===== src/rtl/fp_mul_seq.sv =====
// -----------------------------------------------------------------------------
// fp_mul_seq : sequential IEEE-754 style floating-point multiplier
//
// Multiplies two {sign, exponent, mantissa} operands with an iterative
// shift-add mantissa datapath. The unit processes one operation at a time.
// Subnormal inputs are flushed to zero, and no subnormal results are produced.
//
// Parameters
//   EXP_W : exponent field width
//   MAN_W : stored mantissa width, hidden bit excluded, MAN_W >= 2
//
// Ports
//   clk       : rising-edge clock
//   rst_n     : synchronous active-low reset
//   in_valid  : operands present
//   in_ready  : unit idle and able to take operands
//   in1, in2  : operands, W = 1+EXP_W+MAN_W bits
//   out_valid : result present, held until out_ready
//   out_ready : consumer accepts result
//   result    : product
//
// Build option
//   FPMUL_RNE_EN : when defined, round to nearest even.
//                  When undefined, truncate (round toward zero).
//                  Latency is the same in both builds.
// -----------------------------------------------------------------------------
module fp_mul_seq #(
  parameter  int EXP_W = 8,
  parameter  int MAN_W = 23,
  localparam int W     = 1 + EXP_W + MAN_W
) (
  input  logic         clk,
  input  logic         rst_n,
  input  logic         in_valid,
  output logic         in_ready,
  input  logic [W-1:0] in1,
  input  logic [W-1:0] in2,
  output logic         out_valid,
  input  logic         out_ready,
  output logic [W-1:0] result
);

  localparam int N   = MAN_W + 1;          // mantissa width with hidden bit
  localparam int PW  = 2 * N;              // product register width
  localparam int EW  = EXP_W + 2;          // signed working exponent width
  localparam int CW  = $clog2(MAN_W + 1);  // iteration counter width

  localparam int BIAS_I = (1 << (EXP_W - 1)) - 1;
  localparam int EMAX_I = (1 << EXP_W) - 1;

  localparam logic signed [EW-1:0] BIAS_E = EW'(BIAS_I);
  localparam logic signed [EW-1:0] EMAX_E = EW'(EMAX_I);
  localparam logic signed [EW-1:0] ONE_E  = EW'(1);
  localparam logic signed [EW-1:0] ZERO_E = EW'(0);

  localparam logic [EXP_W-1:0] EXP_ONES = '1;
  localparam logic [EXP_W-1:0] EXP_ZERO = '0;
  localparam logic [MAN_W-1:0] MAN_ZERO = '0;
  localparam logic [W-1:0]     QNAN     = {1'b0, EXP_ONES, 1'b1, {(MAN_W-1){1'b0}}};

  // LOAD sits between IDLE and MUL, and classifies the captured operands.
  typedef enum logic [2:0] {
    S_IDLE = 3'd0,
    S_LOAD = 3'd1,
    S_MUL  = 3'd2,
    S_NORM = 3'd3,
    S_DONE = 3'd4
  } state_t;

  state_t                 state_q, state_d;
  logic [W-1:0]           a_q, a_d, b_q, b_d;
  logic                   sign_q, sign_d;
  logic signed [EW-1:0]   exp_q, exp_d;
  logic [N-1:0]           mcand_q, mcand_d;
  logic [PW-1:0]          prod_q, prod_d;
  logic [CW-1:0]          cnt_q, cnt_d;
  logic [W-1:0]           result_q, result_d;
  logic                   out_valid_q, out_valid_d;
  logic                   in_ready_q, in_ready_d;

  logic [EXP_W-1:0] a_exp_s, b_exp_s;
  logic [MAN_W-1:0] a_man_s, b_man_s;
  logic             a_zero_s, b_zero_s, a_inf_s, b_inf_s, a_nan_s, b_nan_s;
  logic [N:0]       psum_s;

  logic                 top_s;
  logic [MAN_W-1:0]     man_s, man_rnd_s;
  logic signed [EW-1:0] exp_n_s, exp_r_s;
  logic [W-1:0]         norm_res_s;
`ifdef FPMUL_RNE_EN
  logic                 guard_s, sticky_s, inc_s;
  logic [MAN_W:0]       man_sum_s;
`endif

  assign a_exp_s  = a_q[W-2:MAN_W];
  assign b_exp_s  = b_q[W-2:MAN_W];
  assign a_man_s  = a_q[MAN_W-1:0];
  assign b_man_s  = b_q[MAN_W-1:0];
  assign a_zero_s = (a_exp_s == EXP_ZERO);
  assign b_zero_s = (b_exp_s == EXP_ZERO);
  assign a_inf_s  = (a_exp_s == EXP_ONES) && (a_man_s == MAN_ZERO);
  assign b_inf_s  = (b_exp_s == EXP_ONES) && (b_man_s == MAN_ZERO);
  assign a_nan_s  = (a_exp_s == EXP_ONES) && (a_man_s != MAN_ZERO);
  assign b_nan_s  = (b_exp_s == EXP_ONES) && (b_man_s != MAN_ZERO);

  // Shift-add step: the multiplier occupies the low half of prod_q and is
  // consumed LSB first while partial sums accumulate into the upper half.
  assign psum_s = {1'b0, prod_q[PW-1:N]} + {1'b0, (prod_q[0] ? mcand_q : {N{1'b0}})};

  // Normalise, round and range-check the finished product.
  always_comb begin
    // The product of two [1,2) mantissas lies in [1,4), so the leading one
    // is at bit PW-1 or at bit PW-2.
    top_s   = prod_q[PW-1];
    man_s   = top_s ? prod_q[PW-2:N] : prod_q[PW-3:N-1];
    exp_n_s = exp_q + (top_s ? ONE_E : ZERO_E);
`ifdef FPMUL_RNE_EN
    guard_s   = top_s ? prod_q[N-1] : prod_q[N-2];
    sticky_s  = top_s ? (|prod_q[N-2:0]) : (|prod_q[N-3:0]);
    inc_s     = guard_s & (sticky_s | man_s[0]);
    man_sum_s = {1'b0, man_s} + {{MAN_W{1'b0}}, inc_s};
    // A carry out means the mantissa was all ones. The fraction is then
    // already zero, so only the exponent needs the extra +1.
    man_rnd_s = man_sum_s[MAN_W-1:0];
    exp_r_s   = exp_n_s + (man_sum_s[MAN_W] ? ONE_E : ZERO_E);
`else
    man_rnd_s = man_s;
    exp_r_s   = exp_n_s;
`endif
    if (exp_r_s >= EMAX_E) begin
      norm_res_s = {sign_q, EXP_ONES, MAN_ZERO};
    end else if (exp_r_s <= ZERO_E) begin
      norm_res_s = {sign_q, EXP_ZERO, MAN_ZERO};
    end else begin
      norm_res_s = {sign_q, exp_r_s[EXP_W-1:0], man_rnd_s};
    end
  end

  // Next-state and datapath update for the control FSM.
  always_comb begin
    state_d     = state_q;
    a_d         = a_q;
    b_d         = b_q;
    sign_d      = sign_q;
    exp_d       = exp_q;
    mcand_d     = mcand_q;
    prod_d      = prod_q;
    cnt_d       = cnt_q;
    result_d    = result_q;
    out_valid_d = out_valid_q;
    in_ready_d  = in_ready_q;
    case (state_q)
      S_IDLE: begin
        if (in_valid && in_ready_q) begin
          a_d        = in1;
          b_d        = in2;
          in_ready_d = 1'b0;
          state_d    = S_LOAD;
        end else begin
          in_ready_d = 1'b1;
        end
      end
      S_LOAD: begin
        sign_d = a_q[W-1] ^ b_q[W-1];
        if (a_nan_s || b_nan_s || (a_inf_s && b_zero_s) || (b_inf_s && a_zero_s)) begin
          result_d    = QNAN;
          out_valid_d = 1'b1;
          state_d     = S_DONE;
        end else if (a_inf_s || b_inf_s) begin
          result_d    = {a_q[W-1] ^ b_q[W-1], EXP_ONES, MAN_ZERO};
          out_valid_d = 1'b1;
          state_d     = S_DONE;
        end else if (a_zero_s || b_zero_s) begin
          result_d    = {a_q[W-1] ^ b_q[W-1], EXP_ZERO, MAN_ZERO};
          out_valid_d = 1'b1;
          state_d     = S_DONE;
        end else begin
          mcand_d = {1'b1, a_man_s};
          prod_d  = {{N{1'b0}}, 1'b1, b_man_s};
          exp_d   = $signed({2'b00, a_exp_s}) + $signed({2'b00, b_exp_s}) - BIAS_E;
          cnt_d   = '0;
          state_d = S_MUL;
        end
      end
      S_MUL: begin
        prod_d = {psum_s, prod_q[N-1:1]};
        if (cnt_q == CW'(MAN_W)) begin
          cnt_d   = '0;
          state_d = S_NORM;
        end else begin
          cnt_d = cnt_q + CW'(1);
        end
      end
      S_NORM: begin
        result_d    = norm_res_s;
        out_valid_d = 1'b1;
        state_d     = S_DONE;
      end
      S_DONE: begin
        if (out_ready) begin
          out_valid_d = 1'b0;
          in_ready_d  = 1'b1;
          state_d     = S_IDLE;
        end else begin
          out_valid_d = 1'b1;
        end
      end
      default: begin
        out_valid_d = 1'b0;
        in_ready_d  = 1'b1;
        state_d     = S_IDLE;
      end
    endcase
  end

  // State and datapath registers, with a synchronous active-low reset that clears everything.
  always_ff @(posedge clk) begin
    if (!rst_n) begin
      state_q     <= S_IDLE;
      a_q         <= '0;
      b_q         <= '0;
      sign_q      <= 1'b0;
      exp_q       <= '0;
      mcand_q     <= '0;
      prod_q      <= '0;
      cnt_q       <= '0;
      result_q    <= '0;
      out_valid_q <= 1'b0;
      in_ready_q  <= 1'b0;
    end else begin
      state_q     <= state_d;
      a_q         <= a_d;
      b_q         <= b_d;
      sign_q      <= sign_d;
      exp_q       <= exp_d;
      mcand_q     <= mcand_d;
      prod_q      <= prod_d;
      cnt_q       <= cnt_d;
      result_q    <= result_d;
      out_valid_q <= out_valid_d;
      in_ready_q  <= in_ready_d;
    end
  end

  assign in_ready  = in_ready_q;
  assign out_valid = out_valid_q;
  assign result    = result_q;

endmodule

===== config.mk =====
export PLATFORM = ihp-sg13g2
export DESIGN_NAME = fp_mul_seq
export DESIGN_NICKNAME = d
export VERILOG_FILES = /design/src/rtl/fp_mul_seq.sv
export SDC_FILE = /design/constraint.sdc
export NUM_CORES = 1
export LEC_CHECK = 0
export BUFFER_PORTS_ARGS = -buffer_cell sg13g2_buf_2
export CAP_MARGIN = 5
export CORE_ASPECT_RATIO = 1.4
export CORE_MARGIN = 20
export CORE_UTILIZATION = 65
export CTS_CLUSTER_SIZE = 8
export DETAILED_ROUTE_END_ITERATION = 10
export HOLD_SLACK_MARGIN = 0.02
export PLACE_DENSITY = 0.95
export REMOVE_ABC_BUFFERS = 1
export SLEW_MARGIN = 20
export SYNTH_ARGS = -nofsm -noshare
export SYNTH_HDL_FRONTEND = slang
export SYNTH_SLANG_ARGS = --single-unit

===== constraint.sdc =====
create_clock -name clk -period 3.3 [get_ports clk]
set_input_delay 0.495 -clock clk [delete_from_list [all_inputs] [get_ports clk]]
set_output_delay 0.495 -clock clk [all_outputs]
set_load 0.02 [all_outputs]

==> results of run 1 <==
## metrics by stage
| stage | std cells | instance area (um^2) | hold slack [ns] |
|---|---|---|---|
| detailed placement | 1702 | 22500 | 0.287 |
| CTS | 1754 | 24100 | 0.260 |
| finish | 1754 | 24100 | 0.282 |
| floorplan | 1472 | 20700 | 0.270 |
| global placement | 1702 | 22500 | 0.283 |
| global route | 1754 | 24100 | 0.226 |
## kinds of logic after synthesis
logic type	count (synthesis)	synth area share, %
AO/OA/AOI/OAI	355	16.7
XOR/XNOR	60	4.22
buffers and inverters	166	7.03
flip-flops	189	44.9
multiplexers	19	1.69
other	1	0.0352
AND/OR/NAND/NOR	636	25.4
## cells in the final DEF (no fill, tap or decap), types with 26 or more instances in the layout
cell type / n
buf_1: 127
buf_2: 103
nand2b_1: 74
a21oi_1: 190
nor4_1: 29
o21ai_1: 83
tiehi: 189
xnor2_1: 36
nand3_1: 38
nor2_1: 129
a22oi_1: 50
inv_1: 26
buf_8: 33
dfrbpq_1: 189
nand2_1: 260
## flip-flops by register name, indices dropped and copies added (netlist names)
| register | flops |
|---|---|
| cnt_q | 5 |
| result | 32 |
| mcand_q | 24 |
| in_ready | 1 |
| state_q | 3 |
| prod_q | 48 |
| exp_q | 10 |
| sign_q | 1 |
| a_q | 32 |
| b_q | 32 |
| out_valid | 1 |
## routing by layer
| metal | share of wire [%] | vias up | wire length (um) | GRT usage, % |
|---|---|---|---|---|
| Metal5 | 0.25 | - | 105 | 0 |
| Metal4 | 9.5 | 8 | 3960 | 0.699 |
| Metal3 | 35 | 626 | 14800 | 14.7 |
| Metal2 | 55 | 4867 | 22900 | 34.2 |
| Metal1 | - | 5449 | - | - |
## layout make-up
cell class | instances | area [um^2]
flip-flops and latches | 189 | 9260
clock buffers | 49 | 1500
inverters | 24 | 136
clock inverters | 3 | 16.3
tie cells | 189 | 1370
repair buffers | 230 | 1860
fillers | 1264 | 7180
multi-input cells | 1070 | 9910
## how the worst max path moves through the flow
stage / cells past startpoint / slack, ns / endpoint / from
global route: 12 / 0.75 / prod_q[47]$_SDFFE_PN0P_ / prod_q[0]$_SDFFE_PN0P_
finish: 13 / 0.85 / prod_q[42]$_SDFFE_PN0P_ / prod_q[0]$_SDFFE_PN0P_
CTS: 13 / 0.95 / prod_q[42]$_SDFFE_PN0P_ / prod_q[0]$_SDFFE_PN0P_
floorplan: 4 / -2.17 / a_q[0]$_SDFFE_PN0P_ / in_valid
detailed placement: 13 / 0.93 / prod_q[42]$_SDFFE_PN0P_ / prod_q[0]$_SDFFE_PN0P_
global placement: 8 / 1.05 / b_q[16]$_SDFFE_PN0P_ / in_valid
## worst max-delay path, delay by kind of cell (launching register included)
| kind | cells | cell delay, ns |
|---|---|---|
| AOI/OAI and AO/OA | 5 | 0.71 |
| buffers and inverters | 3 | 0.61 |
| and+or+nand+nor | 4 | 0.53 |
| DFF | 1 | 0.26 |
| xor gates and xnor gates | 1 | 0.24 |
## report_power, final
group | switching, mW | internal [mW]
sequential | 0.0545 | 3.21
combinational | 0.244 | 0.163
clock | 0.703 | 1.44
==> summary.md, run 1 <==
| Metric | Value |
|---|---|
| R2R depth | 13 |
| Tcrit/Tclk final | 74.2% |
| Pre-antenna DRT Iters | 5 |
| Pwr per Cell Area | between 200 and 250 nW/um^2 |
| DIE HEIGHT | ~250 um |
| Total GRT Usage | 11.8% |
| Gp weighted congestion | 0.510 |
| Post-route core utilization | 77.0% |
| Worst Hold Path EP | a_q[21]$_SDFFE_PN0P_ |
| Min-Delay Path Class | in2reg |
| Failing checks | max-fanout violations |
| Remaining DRCs | 0 |
| Clock root cell | buf_8 |
| Cell taking the most area after synthesis | dfrbpq_1 |
| Max-fanout violation count | 1 |
| Fin. Hold Viols | 0 |
| Crit path DAT | around 2.7 ns |
| Share of Yosys cell area claimed by the top area cell type | about 45% |
| DP Wirelength | between 30000 and 40000 um |
| Detailed-route wire length | around 42000 um |
| Number of port buffers | 101 |
| Skew final | approximately 0.021 ns |
| Final setup fails | 0 |
| Endpoint class of the critical path | register |
| Sequential element share of the synthesized area | around 45% |
| Row cnt | between 50 and 60 |
| Die X | roughly 190 um |
| Startpoint Class | register |
| Mapped Area | between 20000 and 25000 um^2 |
| Slew Viols, Final | 0 |
| Critical path type | reg2reg |
| Hold Crit Depth | 3 |
| CTS tree | built |
| Initial antenna violation count | 0 |
| R2R setup slack | 0.85 ns |
| Total congestion overflow | 0 |
| Setup ws final | roughly 0.85 ns |
| Die area | between 40000 and 50000 um^2 |
| Clk buf depth | 3 |
| Vias/cell | between 6 and 7 |
| Vias in the first global route | ~10000 |
| Status | finished with violations |
| CP max-delay cell | nor4_1 |
| Reg-to-Reg End | prod_q[42]$_SDFFE_PN0P_ |
| Syn_area_per_cell | ~14 um^2 |
| Yosys reg bits | between 150 and 200 |
| Vias | ~11000 |
| Critical Path Max Stage Delay | between 0.2 and 0.3 ns |
| Max-Slew Margin vs Limit | approximately 63% |
| Unrepaired setup endpoints after global routing | no |
| Tapcells | 0 |
| CTS H-tree depth | 5 |
| Count leader, synth | nand2_1 |
| Global-route wire length before repair | roughly 67000 um |
| Share of cells above drive strength 1 | 9.29% |
| Pleak | between 600 and 700 nW |
| Warning count from the yosys run | 1 |
| Reg-to-reg critical path startpoint | prod_q[0]$_SDFFE_PN0P_ |
| Worst path required time | between 3 and 4 ns |
| Place WS | around 0.9 ns |
| Maxcap violations | 0 |
| CP max FO | 8 |
| Resize count post-CTS | 0 |
| Post-CTS Setup Inserts | 0 |
| Worst path cell trace | buf_1 > buf_1 > buf_1 > nand2_1 > xnor2_1 > a21oi_1 > o21ai_1 > o21ai_1 > o21ai_1 > nor4_1 > nor4_1 > a21o_1 > nand3_1 |
| Initial DRC count | roughly 890 |
| Min cycle time layout | ~2.4 ns |
| Worst skew pair latency | between 0.3 and 0.4 ns |
| Total power | between 5 and 6 mW |
| Final Net Count | approximately 1800 |
| CTS Buf Count | 49 |
| Ports | roughly 100 |
| Post-synth top cells | 260 x nand2_1, 190 x a21oi_1, 189 x dfrbpq_1 |
| Worst slew pin tran | around 0.9 ns |
| F_max | 409 MHz |
| Core area | roughly 31000 um^2 |
| Hold Startpoint | in1[21] |
| Count of unique library cells instantiated by Yosys | 37 |
| Clk sinks | between 150 and 200 |
| Hold-fix buffers, CTS | 0 |
| Area delta synth->final | 16.6% |
| Initial Util | around two thirds |
| Clock slew at reported path FFs | around 0.03 ns |
| Sum Neg Setup Slack | 0 ns |
| Top_reg_cell synth | dfrbpq_1 |
| Cell count after synthesis | about 1400 |
| Area contributors post-synth | dfrbpq_1 45%, nand2_1 9.1%, a21oi_1 8.4% |
| Inserted Diodes | 0 |
| VDD IR max | roughly 6700 uV |
| Routed Antenna Nets | 0 |
| Avg WL per Cell | between 20 and 25 um |
| Largest net degree at the start of global routing | 17 |
(Power assumes the default switching activity.)
==> inputs of run 2 (changes only) <==
--- a/config.mk
+++ b/config.mk
@@ -9,11 +9,11 @@
 export CAP_MARGIN = 5
 export CORE_ASPECT_RATIO = 1.4
 export CORE_MARGIN = 20
-export CORE_UTILIZATION = 65
+export CORE_UTILIZATION = 55
 export CTS_CLUSTER_SIZE = 8
 export DETAILED_ROUTE_END_ITERATION = 10
 export HOLD_SLACK_MARGIN = 0.02
-export PLACE_DENSITY = 0.95
+export PLACE_DENSITY = 0.86
 export REMOVE_ABC_BUFFERS = 1
 export SLEW_MARGIN = 20
 export SYNTH_ARGS = -nofsm -noshare
==> constraint.sdc (replaced) <==
create_clock -name clk -period 2.2 [get_ports clk]
set_input_delay 0.33 -clock clk [delete_from_list [all_inputs] [get_ports clk]]
set_output_delay 0.33 -clock clk [all_outputs]
set_load 0.02 [all_outputs]
==> run 2 against run 1 <==
The flow still finishes with violations (max-fanout violations). Sequential power rose by 50%. First-iteration DRC count fell by 4.9%. Combinational power rose by 50%. Register-to-register slack got worse by 0.72 ns.
==> summary.md, run 2 (synthesis gave the netlist of run 1 again) <==
| Metric | Value |
|---|---|
| Final Net Count | 1837 |
| Skew final | around 0.012 ns |
| CTS Buf Count | between 40 and 50 |
| Area delta synth->final | 17.4% |
| Max-Slew Margin vs Limit | a little over four fifths |
| Vias in the first global route | approximately 10000 |
| Clk buf depth | 3 |
| Share of cells above drive strength 1 | 9.60% |
| Total GRT Usage | under 10% |
| Commonest non-fill, non-tap cell in the layout | nand2_1 |
| Worst skew pair latency | 0.38 ns |
| Worst path required time | roughly 2.5 ns |
| Clk sinks | 189 |
| CTS tree | built |
| Min-Delay Path Class | in2reg |
| Vias | around 11000 |
| Startpoint Class | register |
| CTS H-tree depth | 5 |
| Core area | between 30000 and 40000 um^2 |
| Tcrit/Tclk final | 94.1% |
| Initial Util | a little under three fifths |
| Fin. Hold Viols | 0 |
| Largest register FFs | 48 |
| Status | finished with violations |
| Global-route wire length before repair | between 60000 and 70000 um |
| Clock slew at reported path FFs | roughly 0.030 ns |
| Initial antenna violation count | 0 |
| DP Wirelength | around 32000 um |
| Detailed-route wire length | around 41000 um |
| Critical path type | reg2reg |
| Sum Neg Setup Slack | 0 ns |
| F_max | approximately 480 MHz |
| Total power | between 8 and 9 mW |
| Inserted Diodes | 0 |
| Initial DRC count | 845 |
| Number of port buffers | between 100 and 150 |
| Pleak | 881 nW |
| Remaining DRCs | 0 |
| Unrepaired setup endpoints after global routing | no |
| Largest Register | prod_q |
| Pre-antenna DRT Iters | 5 |
| Die X | 204 um |
| Max-fanout violation count | 1 |
| Clock root cell | buf_8 |
| DIE HEIGHT | ~270 um |
| Tapcells | 0 |
| Failing checks | max-fanout violations |
| Maxcap violations | 0 |
| Die area | around 55000 um^2 |
| Ports | 102 |
| Slew Viols, Final | 0 |
| Vias/cell | 6.03 |
| Row cnt | between 50 and 60 |
| Min cycle time layout | about 2.1 ns |
| VDD IR max | 10800 uV |
| Routed Antenna Nets | 0 |
| Pwr per Cell Area | 360 nW/um^2 |
| CP max FO | 8 |
| Worst slew pin tran | ~0.41 ns |
| Total congestion overflow | 0 |
| Final setup fails | 0 |
| Avg WL per Cell | between 20 and 25 um |
| Gp weighted congestion | 0.512 |
| Crit path DAT | between 2 and 2.5 ns |
| Largest net degree at the start of global routing | 17 |
| Endpoint class of the critical path | register |
| Most frequent cells in the layout | 260 x nand2_1, 190 x a21oi_1, 189 x dfrbpq_1, 189 x tiehi, 137 x buf_1 |
==> run 2: cell count changes in the layout (fill, tap and decap cells not counted) <==
cell,previous run,this run
buf_2,103,107
buf_4,0,1
buf_1,127,137
buf_8,33,34
nor4_2,0,1
nor4_1,29,28
==> run 2: routing by layer <==
metal / GRT usage, % / part of all wire, % / wire [um]
Metal4: 0.631 / 7.9 / 3240
Metal3: 12.7 / 37 / 15000
Metal2: 28.1 / 55 / 22600
Metal5: 0 / 0.022 / 9
==> run 2: path summary, 6_finish.rpt <==
kind	slack, ns	cells past startpoint	from	end
worst min-delay path	0.12	3	in1[28]	a_q[28]$_SDFFE_PN0P_
worst max register to register	0.13	14	prod_q[0]$_SDFFE_PN0P_	prod_q[47]$_SDFFE_PN0P_
worst max-delay path	0.13	14	prod_q[0]$_SDFFE_PN0P_	prod_q[47]$_SDFFE_PN0P_
worst min register to register	0.30	2	sign_q$_SDFFE_PN0P_	sign_q$_SDFFE_PN0P_
==> run 2: through the flow <==
| step | instances | util [%] | hold WS, ns | area (um^2) | setup WS, ns |
|---|---|---|---|---|---|
| after floorplan | 1472 | - | 0.270 | 20700 | -3.11 |
| after global placement | 1714 | 62.2 | 0.283 | 22600 | 0.293 |
| after detailed placement | 1714 | 62.2 | 0.286 | 22600 | 0.197 |
| after CTS | 1766 | 66.4 | 0.0803 | 24200 | 0.147 |
| after global routing | 1770 | 66.5 | 0.0782 | 24200 | 0.0171 |
| final | 1770 | 66.5 | 0.122 | 24200 | 0.129 |
==> run 2: power by group <==
group / switching, mW / internal, mW
Combinational: 0.359 / 0.249
Clock: 1.05 / 2.16
Sequential: 0.0802 / 4.82
Total: 1.49 / 7.23
==> run 2: what timing repair did <==
item	4_1_cts	5_1_grt
setup buffers	0	4
hold buffers	0	0
resized for setup	0	1
endpoints found under the setup margin	0	2
==> run 2: final cells by class <==
class | instances | area [um^2]
clock buffer | 49 | 1500
clock inverter | 3 | 16.3
fill | 1834 | 12200
inverter | 24 | 136
multi-input combinational | 1070 | 9920
sequential | 189 | 9260
tie | 189 | 1370
timing repair buffer | 246 | 2000
==> run 2: worst max-delay path: stages (launching register included) <==
cell	delay (ns)
dfrbpq_1	0.20
buf_8	0.10
buf_2	0.13
buf_1	0.17
nand2_1	0.09
xor2_1	0.14
buf_1	0.11
nor4_2	0.18
and2_1	0.16
and2_1	0.12
o21ai_1	0.05
a22oi_1	0.16
a21o_2	0.17
nand4_1	0.12
nand3_1	0.07
==> inputs of run 3 (changes only) <==
==> constraint.sdc (replaced) <==
create_clock -name clk -period 2.2 [get_ports clk]
set_input_delay 0.11 -clock clk [delete_from_list [all_inputs] [get_ports clk]]
set_output_delay 0.11 -clock clk [all_outputs]
set_load 0.02 [all_outputs]
==> run 3 against run 2 <==
The flow still finishes with violations (max-fanout violations). Die area stayed put. Flip-flop and latch count unchanged. Fmax is 0.72% higher. Clock skew shrank 0.0026 ns. Total power up 1.2%. Wire length up 2.6%. Sequential share of layout area decreased by 1.7 points. Combinational power increased by 16%. Sequential power barely moved. Clock power is essentially flat. Setup slack gained 0.015 ns. Largest cell class unchanged.
==> summary.md, run 3 (synthesis gave the netlist of run 1 again) <==
| Metric | Value |
|---|---|
| Unrepaired setup endpoints after global routing | yes |
| Pwr per Cell Area | roughly 350 nW/um^2 |
| Tcrit/Tclk final | ~93% |
| Vias | between 10000 and 15000 |
| Avg WL per Cell | about 23 um |
| CTS Buf Count | 49 |
| Min-Delay Path Class | in2reg |
| Detailed-route wire length | 41900 um |
| Endpoint class of the critical path | register |
| Initial Util | a little under three fifths |
| Worst slew pin tran | roughly 0.95 ns |
| Post-route insts no fill | about 1800 |
| DIE HEIGHT | about 270 um |
| Area delta synth->final | 22.8% |
| Clock root cell | buf_8 |
| Slew Viols, Final | 0 |
| CP max FO | 8 |
| Largest register FFs | 48 |
| Pleak | approximately 840 nW |
| Skew final | between 0.009 and 0.01 ns |
| DP Wirelength | approximately 32000 um |
| Clk sinks | 189 |
| Hold Startpoint | in_valid |
| Tapcells | 0 |
| Most frequent cells in the layout | 259 x nand2_1, 190 x a21oi_1, 189 x dfrbpq_1, 189 x tiehi, 134 x buf_1 |
| Startpoint Class | register |
| Largest Register | prod_q |
| CTS tree | built |
| Worst skew pair latency | 0.38 ns |
| Core area | ~36000 um^2 |
| Row cnt | 59 |
| Clock slew at reported path FFs | roughly 0.030 ns |
| Largest net degree at the start of global routing | 17 |
| R2R depth | 12 |
| Vias/cell | ~6 |
| Setup ws final | between 0.1 and 0.15 ns |
| Place WS | between 0.15 and 0.2 ns |
| Critical path type | reg2reg |
| Hold WS | approximately 0.17 ns |
| Global-route wire length before repair | around 67000 um |
| Total congestion overflow | 0 |
| Hold Crit Depth | 6 |
| VDD IR max | ~23000 uV |
| CTS H-tree depth | 5 |
| Crit path DAT | 2.31 ns |
| Fin. Hold Viols | 0 |
| Commonest non-fill, non-tap cell in the layout | nand2_1 |
| F_max | around 490 MHz |
| Post-route core utilization | between 60% and 70% |
| Post-route cell area | about 25000 um^2 |
| Vias in the first global route | around 11000 |
| Max-Slew Margin vs Limit | 62.1% |
| Status | finished with violations |
| Ports | a little over 100 |
| Placed cells | 1718 |
| Inserted Diodes | 0 |
| Max-fanout violation count | 1 |
| Total GRT Usage | between 10% and 20% |
| Routed Antenna Nets | 0 |
| Die area | ~55000 um^2 |
| Number of port buffers | between 100 and 150 |
| Gp weighted congestion | roughly 0.50 |
| Worst path required time | about 2.5 ns |
| Remaining DRCs | 0 |
| Worst Hold Path EP | state_q[1]$_SDFFE_PN0P_ |
| Post-CTS Setup Inserts | 0 |
| Initial antenna violation count | 0 |
| Sum Neg Setup Slack | 0 ns |
| Final setup fails | 0 |
| Reg-to-reg critical path startpoint | prod_q[0]$_SDFFE_PN0P_ |
| R2R setup slack | 0.14 ns |
| Final Net Count | around 1900 |
| Maxcap violations | 0 |
| Share of cells above drive strength 1 | under 10% |
| Total power | slightly below 9 mW |
| Reg-to-Reg End | prod_q[46]$_SDFFE_PN0P_ |
| Die X | 204 um |
| Pre-antenna DRT Iters | 4 |
| Initial DRC count | roughly 900 |
| Min cycle time layout | roughly 2.1 ns |
| Failing checks | max-fanout violations |
| Clk buf depth | 3 |
| Post-place instance area | about 23000 um^2 |
run 3: where the power goes:
| group | internal (mW) | switching (mW) |
|---|---|---|
| combinational | 0.328 | 0.380 |
| clock | 2.16 | 1.06 |
| sequential | 4.82 | 0.0799 |
run 3: layout make-up:
type	count	area, um^2
fillers	1729	11100
multi-input cells	1070	9930
flip-flops and latches	189	9260
repair buffers	312	3120
clock buffers	49	1500
tie cells	189	1370
inverters	24	136
clock inverters	3	16.3
run 3: what timing repair did:
action / in CTS / in global routing
hold endpoints to repair: 69 / 0
gates resized for setup: 0 / 4
endpoints found under the setup margin: 0 / 13
hold buffers: 66 / 0
run 3: how the worst max path moves through the flow:
stage,startpoint,end,slack (ns),cells past startpoint
global route,prod_q[0]$_SDFFE_PN0P_,prod_q[44]$_SDFFE_PN0P_,-0.002,11
floorplan,in_ready$_SDFFE_PN0P_,a_q[0]$_SDFFE_PN0P_,-3.03,4
global placement,prod_q[0]$_SDFFE_PN0P_,prod_q[46]$_SDFFE_PN0P_,0.26,12
CTS,prod_q[0]$_SDFFE_PN0P_,prod_q[47]$_SDFFE_PN0P_,0.13,12
finish,prod_q[0]$_SDFFE_PN0P_,prod_q[46]$_SDFFE_PN0P_,0.14,12
detailed placement,prod_q[0]$_SDFFE_PN0P_,prod_q[44]$_SDFFE_PN0P_,0.17,11
run 3: critical path, stage by stage, from the launching register on:
cell and delay, ns:
dfrbpq_1 0.24, buf_1 0.20, buf_2 0.17, nand2_1 0.08, xor2_1 0.14, nand3b_1 0.15, a221oi_1 0.21, o21ai_1 0.20
nor2b_1 0.13, a22oi_1 0.11, a21o_2 0.14, nand4_1 0.10, nand3_1 0.07
run 3: routing by layer:
layer   track usage [%]  share of wire, %  wire length [um]
Metal3             12.6                36             15000
Metal4            0.607               8.0              3340
Metal2             29.3                56             23500
Metal5                0             0.036                15
